File: src/rtl/fp_mul_pkg.sv
// fp_mul_pkg: shared status-bit layout, response tag type and status consistency check
package fp_mul_pkg;
  localparam int STATUS_W = 8;
  localparam int ZERO     = 0;
  localparam int INF      = 1;
  localparam int NAN      = 2;
  localparam int TINY     = 3;
  localparam int HUGE     = 4;
  localparam int INEXACT  = 5;
  // Wide enough for the largest supported requester count (8)
  localparam int TAG_ID_W = 3;
  typedef struct packed {
    logic                valid;
    logic [TAG_ID_W-1:0] id;
  } tag_t;
  function automatic logic status_illegal(input logic [STATUS_W-1:0] s);
    return (|s[7:6]) |
           (s[ZERO] & s[INF])  | (s[ZERO] & s[NAN])  | (s[ZERO] & s[HUGE]) |
           (s[INF]  & s[TINY]) | (s[NAN]  & s[TINY]) | (s[NAN]  & s[HUGE]) |
           (s[NAN]  & s[INEXACT]) | (s[TINY] & s[HUGE]);
  endfunction
endpackage

File: src/rtl/fp_mul_arbiter_rr.sv
// rr_arbiter: round-robin one-hot grant starting at an internal pointer
// Ports: i_clk, i_rst_n (async low); i_req request vector; i_advance moves the
// pointer past the current winner; o_grant one-hot or zero grant.
module rr_arbiter #(
  parameter int NREQ = 4
) (
  input  logic            i_clk,
  input  logic            i_rst_n,
  input  logic [NREQ-1:0] i_req,
  input  logic            i_advance,
  output logic [NREQ-1:0] o_grant
);
  localparam int PW = $clog2(NREQ);
  logic [PW-1:0] r_ptr;
  logic [PW-1:0] w_next;
  logic [PW-1:0] w_idx;
  logic          w_found;
  always_comb begin
    o_grant = '0;
    w_next  = r_ptr;
    w_found = 1'b0;
    w_idx   = '0;
    for (int k = 0; k < NREQ; k++) begin
      w_idx = PW'((int'(r_ptr) + k) % NREQ);
      if (!w_found && i_req[w_idx]) begin
        w_found        = 1'b1;
        o_grant[w_idx] = 1'b1;
        w_next         = PW'((int'(r_ptr) + k + 1) % NREQ);
      end
    end
  end
  always_ff @(posedge i_clk or negedge i_rst_n)
    if (!i_rst_n) r_ptr <= '0;
    else if (i_advance) r_ptr <= w_next;
endmodule

File: src/rtl/fp_mul_arbiter.sv
// fp_mul_arbiter: shares one pipelined FP multiplier among NREQ requesters
// Ports: i_clk, i_rst_n (async low), i_en gates new grants;
// i_req_valid/o_req_ready/i_req_a/i_req_b requester side (slice i = requester i);
// o_mul_issue/o_mul_a/o_mul_b/i_mul_z/i_mul_status multiplier side;
// o_rsp_valid/o_rsp_z/o_rsp_status routed responses; o_sticky/i_sticky_clr
// per-requester exception flags; o_status_err sticky illegal-status flag; o_busy.
module fp_mul_arbiter
  import fp_mul_pkg::*;
#(
  parameter int NREQ = 4,
  parameter int W    = 32,
  parameter int LAT  = 2
) (
  input  logic                i_clk,
  input  logic                i_rst_n,
  input  logic                i_en,
  input  logic [NREQ-1:0]     i_req_valid,
  output logic [NREQ-1:0]     o_req_ready,
  input  logic [NREQ*W-1:0]   i_req_a,
  input  logic [NREQ*W-1:0]   i_req_b,
  output logic                o_mul_issue,
  output logic [W-1:0]        o_mul_a,
  output logic [W-1:0]        o_mul_b,
  input  logic [W-1:0]        i_mul_z,
  input  logic [STATUS_W-1:0] i_mul_status,
  output logic [NREQ-1:0]     o_rsp_valid,
  output logic [W-1:0]        o_rsp_z,
  output logic [STATUS_W-1:0] o_rsp_status,
  output logic [NREQ*6-1:0]   o_sticky,
  input  logic [NREQ-1:0]     i_sticky_clr,
  output logic                o_status_err,
  output logic                o_busy
);
  logic [NREQ-1:0]     w_grant;
  logic [TAG_ID_W-1:0] w_gid;
  logic [W-1:0]        w_a;
  logic [W-1:0]        w_b;
  logic                w_busy;
  tag_t                w_cap;
  logic                r_issue;
  logic [TAG_ID_W-1:0] r_issue_id;
  logic [W-1:0]        r_mul_a;
  logic [W-1:0]        r_mul_b;
  tag_t                r_tag [LAT];
  logic [NREQ-1:0]     r_rsp_valid;
  logic [W-1:0]        r_rsp_z;
  logic [STATUS_W-1:0] r_rsp_status;
  logic [NREQ*6-1:0]   r_sticky;
  logic                r_err;
  rr_arbiter #(.NREQ(NREQ)) u_arb (
    .i_clk     (i_clk),
    .i_rst_n   (i_rst_n),
    .i_req     (i_req_valid & {NREQ{i_en}}),
    .i_advance (|w_grant),
    .o_grant   (w_grant)
  );
  always_comb begin
    w_gid = '0;
    w_a   = '0;
    w_b   = '0;
    for (int i = 0; i < NREQ; i++)
      if (w_grant[i]) begin
        w_gid = TAG_ID_W'(i);
        w_a   = i_req_a[i*W +: W];
        w_b   = i_req_b[i*W +: W];
      end
  end
  always_ff @(posedge i_clk or negedge i_rst_n)
    if (!i_rst_n) begin
      r_issue    <= 1'b0;
      r_issue_id <= '0;
      r_mul_a    <= '0;
      r_mul_b    <= '0;
    end else begin
      r_issue <= |w_grant;
      if (|w_grant) begin
        r_issue_id <= w_gid;
        r_mul_a    <= w_a;
        r_mul_b    <= w_b;
      end
    end
  // The issue register acts as stage 0, so the last tag stage lines up with
  // the cycle the multiplier presents the matching result.
  always_ff @(posedge i_clk or negedge i_rst_n)
    if (!i_rst_n) begin
      for (int k = 0; k < LAT; k++) r_tag[k] <= '0;
    end else begin
      r_tag[0] <= tag_t'{valid: r_issue, id: r_issue_id};
      for (int k = 1; k < LAT; k++) r_tag[k] <= r_tag[k-1];
    end
  assign w_cap = r_tag[LAT-1];
  // A clear on a slice being updated in the same cycle keeps only the new bits.
  always_ff @(posedge i_clk or negedge i_rst_n)
    if (!i_rst_n) begin
      r_rsp_valid  <= '0;
      r_rsp_z      <= '0;
      r_rsp_status <= '0;
      r_sticky     <= '0;
      r_err        <= 1'b0;
    end else begin
      r_rsp_valid <= w_cap.valid ? NREQ'(1) << w_cap.id : '0;
      if (w_cap.valid) begin
        r_rsp_z      <= i_mul_z;
        r_rsp_status <= i_mul_status;
      end
      r_err <= r_err | (w_cap.valid & status_illegal(i_mul_status));
      for (int i = 0; i < NREQ; i++)
        r_sticky[i*6 +: 6] <= ((w_cap.valid && w_cap.id == TAG_ID_W'(i)) ? i_mul_status[5:0] : 6'b0) |
                              (i_sticky_clr[i] ? 6'b0 : r_sticky[i*6 +: 6]);
    end
  always_comb begin
    w_busy = r_issue | (|r_rsp_valid);
    for (int k = 0; k < LAT; k++) w_busy = w_busy | r_tag[k].valid;
  end
  assign o_req_ready  = w_grant;
  assign o_mul_issue  = r_issue;
  assign o_mul_a      = r_mul_a;
  assign o_mul_b      = r_mul_b;
  assign o_rsp_valid  = r_rsp_valid;
  assign o_rsp_z      = r_rsp_z;
  assign o_rsp_status = r_rsp_status;
  assign o_sticky     = r_sticky;
  assign o_status_err = r_err;
  assign o_busy       = w_busy;
endmodule

File: config.mk
export PLATFORM = ihp-sg13g2
export DESIGN_NAME = fp_mul_arbiter
export DESIGN_NICKNAME = d
export VERILOG_FILES = /design/src/rtl/fp_mul_pkg.sv /design/src/rtl/fp_mul_arbiter_rr.sv /design/src/rtl/fp_mul_arbiter.sv
export SDC_FILE = /design/constraint.sdc
export NUM_CORES = 1
export LEC_CHECK = 0
export BUFFER_PORTS_ARGS = -buffer_cell sg13g2_buf_4
export CAP_MARGIN = 20
export CORE_AREA = 24 24 191 194
export DETAILED_ROUTE_END_ITERATION = 7
export DIE_AREA = 0 0 215 218
export GPL_ROUTABILITY_DRIVEN = 0
export HOLD_SLACK_MARGIN = 0.12
export PLACE_DENSITY = 0.95
export SYNTH_ARGS = -nofsm -noshare
export SYNTH_HDL_FRONTEND = slang
export SYNTH_HIERARCHICAL = 1
export SYNTH_SLANG_ARGS = --single-unit
File: constraint.sdc
create_clock -name i_clk -period 3.2 [get_ports i_clk]
set_input_delay 0.48 -clock i_clk [delete_from_list [all_inputs] [get_ports i_clk]]
set_output_delay 0.48 -clock i_clk [all_outputs]
set_load 0.03 [all_outputs]
Yosys cells after proc, flatten, opt, wreduce, memory -nomap -nowiden

Index checks and enable logic that the tools add are counted.
Widths: inputs -> output; s select.

Flip-flop bits (word level): 147
Input port bits: 307

Shift-type cells: 1
$add $sub $neg: 6
Muxes and demuxes: 47
Equal/unequal tests: 3
Bitwise operators: 29
Reductions and logical operators: 20
Order comparisons: 8

Operators with widths:

| kind                | number |
|---|---|
| $mux 32             | 8 |
| $mux 6              | 8 |
| $or 6x6->6          | 4 |
| $mux 4              | 5 |
| $lt 2x3->1 const B  | 4 |
| $mux 1              | 12 |
| $or 1x1->1          | 12 |
| $or 4x4->4          | 3 |
| $logic_and 1x1->1   | 11 |
| $add 2x2->2 const B | 5 |
| $mux 2              | 5 |
| $and 1x1->1         | 9 |
| $bmux 1 s2          | 4 |
| $demux 1 s2         | 4 |
| $ge 2x1->1 const B  | 4 |
| $reduce_or 4->1     | 2 |
| $eq 3x2->1 const B  | 2 |
| $and 4x4->4         | 1 |
| $reduce_bool 4->1   | 1 |
| $shl 1x3->4 const A | 1 |
| $eq 3x1->1 const B  | 1 |
| $logic_not 1->1     | 3 |
| $logic_not 3->1     | 1 |
| $mux 3              | 1 |
| other kinds (3)     | 3 |

Logic depth before layout (Yosys ltp)

Gate-level depths: netlist of run 1.

Depth in word-level cells: 17
Depth in mapped cells: 13
Gate-level depth less buffers: 10

Modules after synthesis

The synthesis of run 1 kept the hierarchy.

Modules (own cells, without submodules):

| module         | area each (µm²) | sequential area each (µm²) | cells each | instances |
|---|---|---|---|---|
| fp_mul_arbiter | 13,347.6        | 6,956.4                    | 716        | 1 |
| rr_arbiter     | 604.1           | 98.0                       | 53         | 1 |

Worst setup path after synthesis of run 1

Ideal clock, no wire load.

Kind: input port to flip-flop
Start point: in i_req_valid[0]
End point: reg u_arb.r_ptr[1]
Path slack: 1,233 ps
Library setup time: 117 ps
Data required time: 3,083 ps
Arrival: 1,850 ps
Cell stages on the path: 13
Path through: and2_1 > buf_2 > o21ai_1 > a22oi_1 > nor2_1 > buf_8 > nor2_1 > nand2_2 > buf_4 > buf_4 > nand3b_1 > a21oi_1 > a21o_1

Word-level cells in the longest chain between the ends: 15
Elaborated cells between the ends (all ways): 31
Those cells by class: mux (18); bitwise (4); reduce/logical (9)

Ends and longest elaborated chain:

| what                                | line                    | source |
|---|---|---|
| start, declared                     | fp_mul_arbiter.sv:17    | `input logic [NREQ-1:0] i_req_valid,` |
| $and 4x4->4 *                       | fp_mul_arbiter.sv:53    | `.i_req (i_req_valid & {NREQ{i_en}}),` |
| $bmux 1 s2                          | fp_mul_arbiter_rr.sv:25 | `if (!w_found && i_req[w_idx]) begin` |
| $mux 1 (implied by the code)        | fp_mul_arbiter_rr.sv:25 |  |
| $mux 1                              | fp_mul_arbiter_rr.sv:25 |  |
| $logic_not 1->1                     | fp_mul_arbiter_rr.sv:25 |  |
| $logic_and 1x1->1                   | fp_mul_arbiter_rr.sv:25 |  |
| $mux 1                              | fp_mul_arbiter_rr.sv:25 |  |
| $logic_not 1->1                     | fp_mul_arbiter_rr.sv:25 |  |
| $logic_and 1x1->1                   | fp_mul_arbiter_rr.sv:25 |  |
| $mux 1                              | fp_mul_arbiter_rr.sv:25 |  |
| $logic_not 1->1                     | fp_mul_arbiter_rr.sv:25 |  |
| $logic_and 1x1->1                   | fp_mul_arbiter_rr.sv:25 |  |
| $mux 4 *                            | fp_mul_arbiter_rr.sv:25 |  |
| via o_req_ready[2]                  | fp_mul_arbiter.sv:18    | `output logic [NREQ-1:0] o_req_ready,` |
| $reduce_or 4->1 *                   | fp_mul_arbiter.sv:54    | `.i_advance (\|w_grant),` |
| $reduce_and 2->1 (no source line) * | n/a                     |  |
| end signal, assigned                | fp_mul_arbiter_rr.sv:34 | `else if (i_advance) r_ptr <= w_next;` |
| end, declared                       | fp_mul_arbiter_rr.sv:14 | `logic [PW-1:0] r_ptr;` |

Mark *: on every way through the listed nets, which the timed path passes. The rest lies on a longest branch. The select of a mux whose other input is x is not followed.
A chain may end at the register's enable or synchronous reset.

Final worst setup path of run 1

Start point: reg u_arb.r_ptr[1]
End point: reg r_mul_b[4], in the netlist o_mul_b[4]

Word-level cells in the longest chain between the ends: 16
Elaborated cells between the ends (all ways): 52
Those cells by class: add/sub (3); order compare (8); mux (27); bitwise (3); reduce/logical (11)

Ends and longest elaborated chain:

| what                                                                | line                    | source |
|---|---|---|
| parallel branches: the longest is 11 deep, another holds $lt 2x3->1 | n/a                     |  |
| $mux 4 *                                                            | fp_mul_arbiter_rr.sv:25 |  |
| $mux 32 (4 in series)                                               | fp_mul_arbiter.sv:62    | `if (w_grant[i]) begin` |
| end signal, assigned                                                | fp_mul_arbiter.sv:79    | `r_mul_b <= w_b;` |
| end, declared                                                       | fp_mul_arbiter.sv:43    | `logic [W-1:0] r_mul_b;` |

Mark *: on every way between the ends. The select of a mux whose other input is x is not followed.

==> results.yml, run 1 <==
run_status:
  run_status: "finished, violations left"
  violations: "max-fanout violations"
sta:
  fin_crit_sh: 0.6861
  tightest_slew_ps: 420.7
  skew_ps: 8.688
  report.final.slew_viol_count: 0
  drv_fanout: 1
  finalSetupViolations: 0
  max_freq_mhz: 455.5
  slew_headroom: 0.8322
  hold_viol_final: 0
  period_minus_slack_ps: 2195
  fin_ws_ps: 1005
  hold_ws_ps: 193.6
  setup_tns_ps: 0
  rsz0062_at_grt: "no"
floorplanning:
  ios: 446
  initial_core_util: 0.5037
  rows: 44
  die_w_um: 215
  die_area_um2: 46870
  taps: 0
  core_area_um2: 27700
  die_h_um: 218
placed_design:
  dp.final_hpwl_mm: 40.17
  detailed_place.area_um2: 20150
  port_buffers: 445
  place_ws_ps: 857.7
global_routing:
  grt.overflow.total: 0
  grt_pass1_vias: 8621
  grt_max_degree: 17
  grt_pass1_wl_mm: 70.98
  grt_usage: 0.1383
  grt_antenna_before_repair: 0
yosys:
  synthMuxAreaShare: 0.05332
  synth_area_um2: 13950
  synth_seq_cells: 144
  yosysWarnings: 4
  synth_compound_area_frac: 0.1908
  yosysSeqAreaShare: 0.5056
  avgSynthCellArea_um2: 18.14
  syn_inst: 769
  synth_comb_area_leader: "compound AO/OA/AOI/OAI gates"
  synthSimpleGateAreaFrac: 0.1551
  syn_nets: 1076
  yosysUniqueCellTypes: 29
  synthXorXnorAreaFrac: 0
clock_tree:
  cts_sinks: 144
  insertion_delay_ps: 370
  cts.htree.levels: 5
  post-cts-setup-buffers: 0
  cts_made_buffers: 49
  cts.path.max_buffers: 3
  cts_tree: "done"
  clkSlewWorstSetupHoldPaths_ps: 30
  root_buffer: "buf_8"
  cts-resized-gates: 0
  ctsHoldBuffers: 0
worst_setup_path:
  crit_path_end_kind: "flop"
  cp_data_arrival_time_ps: 2440
  crit_family: "buffers and inverters"
  crit_slowest_cell: "dfrbpq_1"
  r2r-start: "u_arb/r_ptr[1]$_DFFE_PN0P_"
  slowest_delay_ps: 230
  critPathBufInv: 5
  critical_path_class: "flop to flop"
  reg2reg_to: "o_mul_b[4]$_DFFE_PN0P_"
  cp_max_fo: 8
  crit_start: "u_arb/r_ptr[1]$_DFFE_PN0P_"
  path_common_cell: "buf_1"
  reg2reg_slack_ps: 1000
  critPathCapture: "o_mul_b[4]$_DFFE_PN0P_"
  setup.worst_path.start_class: "flop"
  cp_cell_sequence: "buf_1 -> nand2b_1 -> o21ai_1 -> a22oi_1 -> nor2_1 -> buf_1 -> buf_1 -> buf_1 -> buf_1 -> nand3b_1 -> a21oi_1 -> a221oi_1 -> a21oi_1"
  path_depth: 13
  ff2ff_path_depth: 13
  required_ps: 3440
detailed_routing:
  finalWirelength_mm: 50.18
  wl_metal3_mm: 23.41
  route.detailed.drc: 0
  wl_per_cell_um: 37.79
  drt-pass1-iter-count: 5
  ant_nets: 0
  dr_total_vias: 8513
  viasPerCell: 6.410
  wl_metal2_mm: 24.52
  first_iter_violations: 710
  metal4_length_mm: 2.222
hold_path:
  hold_path_startpoint: "r_tag[5]$_DFF_PN0_"
  min_path_type: "flop to flop"
layout:
  final_nets: 1621
  syn2layout_area_growth_pct: 55.85
  layout-drive-gt1-share: 0.3863
  n_antenna_cell: 0
  final_area_um2: 21750
flow_run:
  cap_violations: 0
power:
  p_per_area_nw_per_um2: 400.3
  p_leak_nw: 618.8
  total_power_mw: 8.704
  ir_drop_mv: 4.866
## sequential cells by signal, indices dropped and copies added (netlist names)
| signal | flops |
|---|---|
| o_mul_a | 32 |
| o_mul_b | 32 |
| o_rsp_z | 32 |
| o_sticky | 24 |
| o_rsp_status | 8 |
| r_tag | 6 |
| o_rsp_valid | 4 |
| r_issue_id | 2 |
| u_arb/r_ptr | 2 |
| o_mul_issue | 1 |
| o_status_err | 1 |
## metrics by stage
stage               cells    util
global placement     1263  0.7275
CTS                  1328  0.7850
floorplan             769       -
global route         1328  0.7850
finish               1328  0.7850
detailed placement   1263  0.7275
## worst register-to-register path: stages (launching register included)
cell      delay, ps
dfrbpq_1        230
buf_1           160
nand2b_1        160
o21ai_1          70
a22oi_1         100
nor2_1          170
buf_1           230
buf_1           220
buf_1           190
buf_1           160
nand3b_1        110
a21oi_1          90
a221oi_1        110
a21oi_1          90
## cells in the mapped netlist, drive strengths merged
| master | n | area (µm²) |
|---|---|---|
| o21ai | 11 | 99.79 |
| buf | 72 | 1139 |
| nor2 | 73 | 533.4 |
| nand2b | 4 | 36.29 |
| nor3 | 4 | 36.29 |
| or3 | 1 | 12.70 |
| a21o | 4 | 50.80 |
| a221oi | 64 | 929.0 |
| nand2 | 74 | 540.7 |
| a21oi | 135 | 1290 |
| nand3b | 66 | 838.3 |
| dfrbpq | 144 | 7054 |
| nand3 | 2 | 18.14 |
| and3 | 1 | 12.70 |
| nor2b | 3 | 27.22 |
| inv | 34 | 186.9 |
| and2 | 6 | 54.43 |
| mux2 | 41 | 743.9 |
| a22oi | 27 | 292.9 |
| nor4 | 3 | 54.43 |
## layer usage
layer | vias up | GRT usage | share of wire
Metal1 | 3995 | - | -
Metal2 | 4130 | 0.3342 | 0.49
Metal4 | 11 | 0.003072 | 0.044
Metal3 | 377 | 0.2261 | 0.47
Metal5 | - | 0 | 0.00066
## report_power, final
part	total (mW)	switching (mW)	internal, mW
logic	2.86	1.61	1.25
clock network	2.17	0.675	1.50
registers	3.67	0.294	3.38
## logic make-up (layout without fill, tap and decap cells)
family / after synthesis / count (layout)
mux: 41 / 41
compound gates: 241 / 241
flops: 144 / 144
simple gates: 237 / 237
buf+inv: 106 / 665
## final cells by class
class                      count  area, µm²
fill                         994       5957
sequential                   144       7054
inverter                      34      186.9
timing repair buffer         566       7341
clock buffer                  49       1504
clock inverter                16      87.09
multi-input combinational    519       5572
## worst min path at each step
stage / to / slack (ps) / cells past startpoint
finish: r_tag[1]$_DFF_PN0_ / 190 / 0
global route: r_tag[3]$_DFF_PN0_ / 200 / 0
CTS: r_tag[1]$_DFF_PN0_ / 190 / 0
detailed placement: r_tag[0]$_DFF_PN0_ / 190 / 0
global placement: r_tag[0]$_DFF_PN0_ / 180 / 0
floorplan: r_tag[0]$_DFF_PN0_ / 180 / 0
## cells in the final DEF, fill, tap and decap left out, types with 6 or more instances in the layout
master / n
a21oi_2: 12
buf_4: 445
a221oi_1: 64
nor2_1: 72
a22oi_1: 27
o21ai_1: 11
inv_1: 49
and2_1: 6
nand3b_1: 66
a21oi_1: 123
buf_16: 16
nand2_1: 73
buf_1: 119
buf_8: 33
mux2_1: 41
dfrbpq_1: 144
Power figures use the tool's default switching activity.
==> run 2, diff against run 1 <==
--- a/config.mk
+++ b/config.mk
@@ -7,12 +7,12 @@
 export LEC_CHECK = 0
 export BUFFER_PORTS_ARGS = -buffer_cell sg13g2_buf_4
 export CAP_MARGIN = 20
-export CORE_AREA = 24 24 191 194
+export CORE_AREA = 24 24 206 209
 export DETAILED_ROUTE_END_ITERATION = 7
-export DIE_AREA = 0 0 215 218
+export DIE_AREA = 0 0 230 233
 export GPL_ROUTABILITY_DRIVEN = 0
 export HOLD_SLACK_MARGIN = 0.12
-export PLACE_DENSITY = 0.95
+export PLACE_DENSITY = 0.89
 export SYNTH_ARGS = -nofsm -noshare
 export SYNTH_HDL_FRONTEND = slang
 export SYNTH_HIERARCHICAL = 1
==> constraint.sdc (replaced) <==
create_clock -name i_clk -period 2 [get_ports i_clk]
set_input_delay 0.3 -clock i_clk [delete_from_list [all_inputs] [get_ports i_clk]]
set_output_delay 0.3 -clock i_clk [all_outputs]
set_load 0.03 [all_outputs]
==> results.yml, run 2 (synthesis gave the netlist of run 1 again) <==
clock_tree:
  post-cts-setup-buffers: 0
  cts_made_buffers: 49
  cts.path.max_buffers: 3
  cts_tree: "done"
  root_buffer: "buf_8"
  insertion_delay_ps: 370
  clkSlewWorstSetupHoldPaths_ps: 30
  cts.htree.levels: 5
  cts_sinks: 144
global_routing:
  use_metal4: 0.003400
  grt_usage: 0.1208
  grt_pass1_vias: 8581
  grtUsagemetal2: 0.2919
  grt.overflow.total: 0
  use_metal3: 0.1971
  grt_max_degree: 17
  grt_antenna_before_repair: 0
  grt_pass1_wl_mm: 71.05
  top_usage_layer: "Metal2"
sta:
  hold_viol_final: 0
  setup_tns_ps: 0
  fin_ws_ps: 207.0
  tightest_slew_ps: 340.4
  report.final.slew_viol_count: 0
  rsz0062_at_grt: "no"
  skew_ps: 7.261
  period_minus_slack_ps: 1793
  finalSetupViolations: 0
  drv_fanout: 1
  max_freq_mhz: 557.7
  fin_crit_sh: 0.8965
  slew_headroom: 0.8642
  hold_ws_ps: 139.8
power:
  p_leak_nw: 896.1
  p_sw_frac: 0.2922
  pwr-share-comb: 0.332
  p_per_area_nw_per_um2: 624.2
  ir_drop_mv: 12.69
  seqPwrFrac: 0.420
  p_int_mw: 9.887
  p_clk_frac: 0.247
  total_power_mw: 13.97
  power.switching_mw: 4.083
detailed_routing:
  dr_total_vias: 8259
  route.detailed.drc: 0
  first_iter_violations: 736
  ant_nets: 0
  wl_per_cell_um: 36.74
  finalWirelength_mm: 50.23
  viasPerCell: 6.042
  metal4_length_mm: 1.829
  wl_metal2_mm: 25.02
  wl_metal3_mm: 23.36
  drt-pass1-iter-count: 5
worst_setup_path:
  ff2ff_path_depth: 11
  critical_path_class: "flop to output port"
  reg2reg_slack_ps: 240
  r2r-start: "u_arb/r_ptr[0]$_DFFE_PN0P_"
  cp_max_fo: 7
  cp_data_arrival_time_ps: 1490
  crit_start: "u_arb/r_ptr[0]$_DFFE_PN0P_"
  path_common_cell: "buf_4"
  crit_path_end_kind: "output port"
  slowest_delay_ps: 230
  path_depth: 7
  setup.worst_path.start_class: "flop"
  crit_slowest_cell: "dfrbpq_1"
  cp_cell_sequence: "nand2b_1 -> o21ai_1 -> a22oi_1 -> nor2_1 -> buf_4 -> buf_1 -> buf_4"
  required_ps: 1700
  crit_family: "buffers and inverters"
  critPathBufInv: 3
floorplanning:
  core_area_um2: 33010
  die_area_um2: 53590
  ios: 446
  initial_core_util: 0.4227
  die_w_um: 230
  rows: 48
  die_h_um: 233
  taps: 0
layout:
  fin_cells: 1367
  syn2layout_area_growth_pct: 60.43
  utilization: 0.6782
  final_cell_mix: "buf_4 (447), dfrbpq_1 (144), a21oi_1 (123)"
  final_area_um2: 22380
  final_nets: 1660
  n_antenna_cell: 0
  final_common_cell: "buf_4"
  layout-drive-gt1-share: 0.3914
run_status:
  run_status: "finished, violations left"
  violations: "max-fanout violations"
placed_design:
  place_ws_ps: 69.21
  dp.final_hpwl_mm: 40.79
  place_inst: 1278
  detailed_place.area_um2: 20400
  port_buffers: 445
flow_run:
  cap_violations: 0
hold_path:
  holdPathStages: 2
  hold_path_startpoint: "i_mul_z[25]"
  min_path_type: "input port to flop"
-- run 2: power groups by stage --
stage	logic [mW]	clock network, mW	registers (mW)
4_1_cts	4.60	3.48	5.87
6_report	4.64	3.46	5.87
5_1_grt	4.89	3.63	5.96
3_5_place_dp	4.55	0	5.87
3_3_place_gp	4.46	0	5.83
2_1_floorplan	1.47	0	6.72
-- run 2: final cells by class --
cell class | count | area, µm²
repair buffers | 605 | 7980
flip-flops and latches | 144 | 7054
clock inverters | 16 | 87.09
fillers | 1509 | 10620
multi-input cells | 519 | 5572
inverters | 34 | 186.9
clock buffers | 49 | 1504
-- run 2: per-layer routing --
layer / share of wire / up-vias
Metal1: - / 4076
Metal2: 0.50 / 3905
Metal3: 0.47 / 271
Metal4: 0.036 / 7
Metal5: 0.00054 / -
-- run 2: worst paths after layout --
kind | to
min in group asynchronous | o_mul_b[28]$_DFFE_PN0P_
max reg2reg | o_mul_a[12]$_DFFE_PN0P_
min reg2reg | r_tag[1]$_DFF_PN0_
max | o_req_ready[2]
max in group asynchronous | o_rsp_status[0]$_DFFE_PN0P_
min | o_rsp_z[25]$_DFFE_PN0P_
-- run 2: what timing repair did --
action                                 in CTS  in global routing
hold buffers                               23                  1
resized for setup                           0                  0
endpoints found under the hold margin      25                  1
==> run 3, diff against run 2 <==
--- a/config.mk
+++ b/config.mk
@@ -7,12 +7,14 @@
 export LEC_CHECK = 0
 export BUFFER_PORTS_ARGS = -buffer_cell sg13g2_buf_4
 export CAP_MARGIN = 20
-export CORE_AREA = 24 24 206 209
+export CELL_PAD_IN_SITES_DETAIL_PLACEMENT = 0
+export CELL_PAD_IN_SITES_GLOBAL_PLACEMENT = 1
+export CORE_AREA = 24 24 231 234
 export DETAILED_ROUTE_END_ITERATION = 7
-export DIE_AREA = 0 0 230 233
+export DIE_AREA = 0 0 255 258
 export GPL_ROUTABILITY_DRIVEN = 0
 export HOLD_SLACK_MARGIN = 0.12
-export PLACE_DENSITY = 0.89
+export PLACE_DENSITY = 0.9
 export SYNTH_ARGS = -nofsm -noshare
 export SYNTH_HDL_FRONTEND = slang
 export SYNTH_HIERARCHICAL = 1
==> results.yml, run 3 (synthesis gave the netlist of run 1 again) <==
floorplanning:
  taps: 0
  die_area_um2: 65790
  ios: 446
  core_area_um2: 42230
  die_w_um: 255
  initial_core_util: 0.3304
  rows: 54
  die_h_um: 258
global_routing:
  grt_pass1_wl_mm: 71.39
  grt_usage: 0.09915
  grt_antenna_before_repair: 0
  use_metal3: 0.1737
  grtUsagemetal2: 0.2281
  grt_pass1_vias: 8672
  grt.overflow.total: 0
  top_usage_layer: "Metal2"
  use_metal4: 0.00006660
  grt_max_degree: 17
power:
  seqPwrFrac: 0.417
  p_leak_nw: 1454
  p_int_mw: 9.933
  p_clk_frac: 0.250
  p_sw_frac: 0.2923
  pwr-share-comb: 0.333
  ir_drop_mv: 10.74
  p_per_area_nw_per_um2: 618.5
  power.switching_mw: 4.104
clock_tree:
  root_buffer: "buf_8"
  cts_tree: "done"
  cts_made_buffers: 49
  insertion_delay_ps: 370
  post-cts-setup-buffers: 0
  cts.htree.levels: 5
  clkSlewWorstSetupHoldPaths_ps: 30
  cts.path.max_buffers: 3
  cts_sinks: 144
detailed_routing:
  ant_nets: 0
  wl_per_cell_um: 36.82
  dr_total_vias: 8199
  drt-pass1-iter-count: 4
  route.detailed.drc: 0
  first_iter_violations: 413
  viasPerCell: 5.916
  finalWirelength_mm: 51.03
layout:
  layout-drive-gt1-share: 0.3975
  final_cell_mix: "buf_4 (451), dfrbpq_1 (144), a21oi_1 (122)"
  final_nets: 1679
  syn2layout_area_growth_pct: 62.68
  n_antenna_cell: 0
  final_area_um2: 22700
  final_common_cell: "buf_4"
sta:
  hold_viol_final: 0
  setup_tns_ps: 0
  skew_ps: 9.386
  slew_headroom: 0.8762
  period_minus_slack_ps: 1863
  finalSetupViolations: 0
  report.final.slew_viol_count: 0
  fin_ws_ps: 137.2
  drv_fanout: 1
  max_freq_mhz: 536.8
  fin_crit_sh: 0.9314
  tightest_slew_ps: 310.4
  hold_ws_ps: 139.3
placed_design:
  place_ws_ps: 21.89
  detailed_place.area_um2: 20540
  dp.final_hpwl_mm: 41.10
  port_buffers: 445
worst_setup_path:
  cp_max_fo: 8
  setup.worst_path.start_class: "flop"
  critical_path_class: "flop to output port"
  cp_data_arrival_time_ps: 1560
  crit_path_end_kind: "output port"
  required_ps: 1700
run_status:
  violations: "max-fanout violations"
  run_status: "finished, violations left"
flow_run:
  cap_violations: 0
hold_path:
  min_path_type: "input port to flop"
## run 3: changes by cell type in the layout (fill, tap and decap cells not counted), sizes merged
cell / change
buf: +9
dlygate4sd3: +10
## run 3: path summary, 6_finish.rpt
check                                           start  slack (ps)  cells after the start                     endpoint
setup reg to reg           u_arb/r_ptr[1]$_DFFE_PN0P_         200                     13       o_mul_b[3]$_DFFE_PN0P_
max in group asynchronous                     i_rst_n        1160                      4  o_rsp_status[4]$_DFFE_PN0P_
min in group asynchronous                     i_rst_n         170                      1   u_arb/r_ptr[0]$_DFFE_PN0P_
setup / recovery           u_arb/r_ptr[1]$_DFFE_PN0P_         140                      8               o_req_ready[1]
hold / removal                             i_mul_z[3]         140                      2       o_rsp_z[3]$_DFFE_PN0P_
hold reg to reg                    r_tag[4]$_DFF_PN0_         190                      0           r_tag[0]$_DFF_PN0_
## run 3: metrics by stage
step | cells | util | power (mW)
4_1_cts | 1378 | 0.5341 | 14.04
3_3_place_gp | 1287 | 0.4863 | 10.40
5_1_grt | 1386 | 0.5375 | 14.61
3_5_place_dp | 1287 | 0.4863 | 10.46
6_report | 1386 | 0.5375 | 14.04
2_1_floorplan | 769 | - | 8.189
## run 3: layer usage
| layer | wire (µm) | up-vias |
|---|---|---|
| Metal2 | 25410 | 3928 |
| Metal5 | 41 | - |
| Metal4 | 768 | 4 |
| Metal3 | 24810 | 153 |
| Metal1 | - | 4114 |
## run 3: critical path, cell delays in order (launching register included)
cell	delay, ps
dfrbpq_1	190
buf_1	150
buf_1	120
o21ai_1	50
nand2_1	80
a21oi_2	140
buf_4	170
buf_1	140
buf_4	150
## run 3: layout make-up
type / count / area (µm²)
Fill cell: 2257 / 19530
Timing Repair Buffer: 624 / 8285
Sequential cell: 144 / 7054
Multi-Input combinational cell: 519 / 5581
Clock buffer: 49 / 1504
Inverter: 34 / 186.9
Clock inverter: 16 / 87.09
## run 3: repair_timing
| item | in CTS | in global routing |
|---|---|---|
| hold buffers | 26 | 8 |
| gates resized for setup | 0 | 3 |
| endpoints found under the hold margin | 31 | 8 |
| endpoints found under the setup margin | 0 | 2 |
## run 3: power by group through the flow
stage / registers (mW) / clock network, mW / logic (mW)
floorplan: 6.72 / 0 / 1.47
global placement: 5.82 / 0 / 4.58
detailed placement: 5.86 / 0 / 4.61
CTS: 5.84 / 3.54 / 4.65
global route: 5.94 / 3.69 / 4.98
finish: 5.86 / 3.51 / 4.68
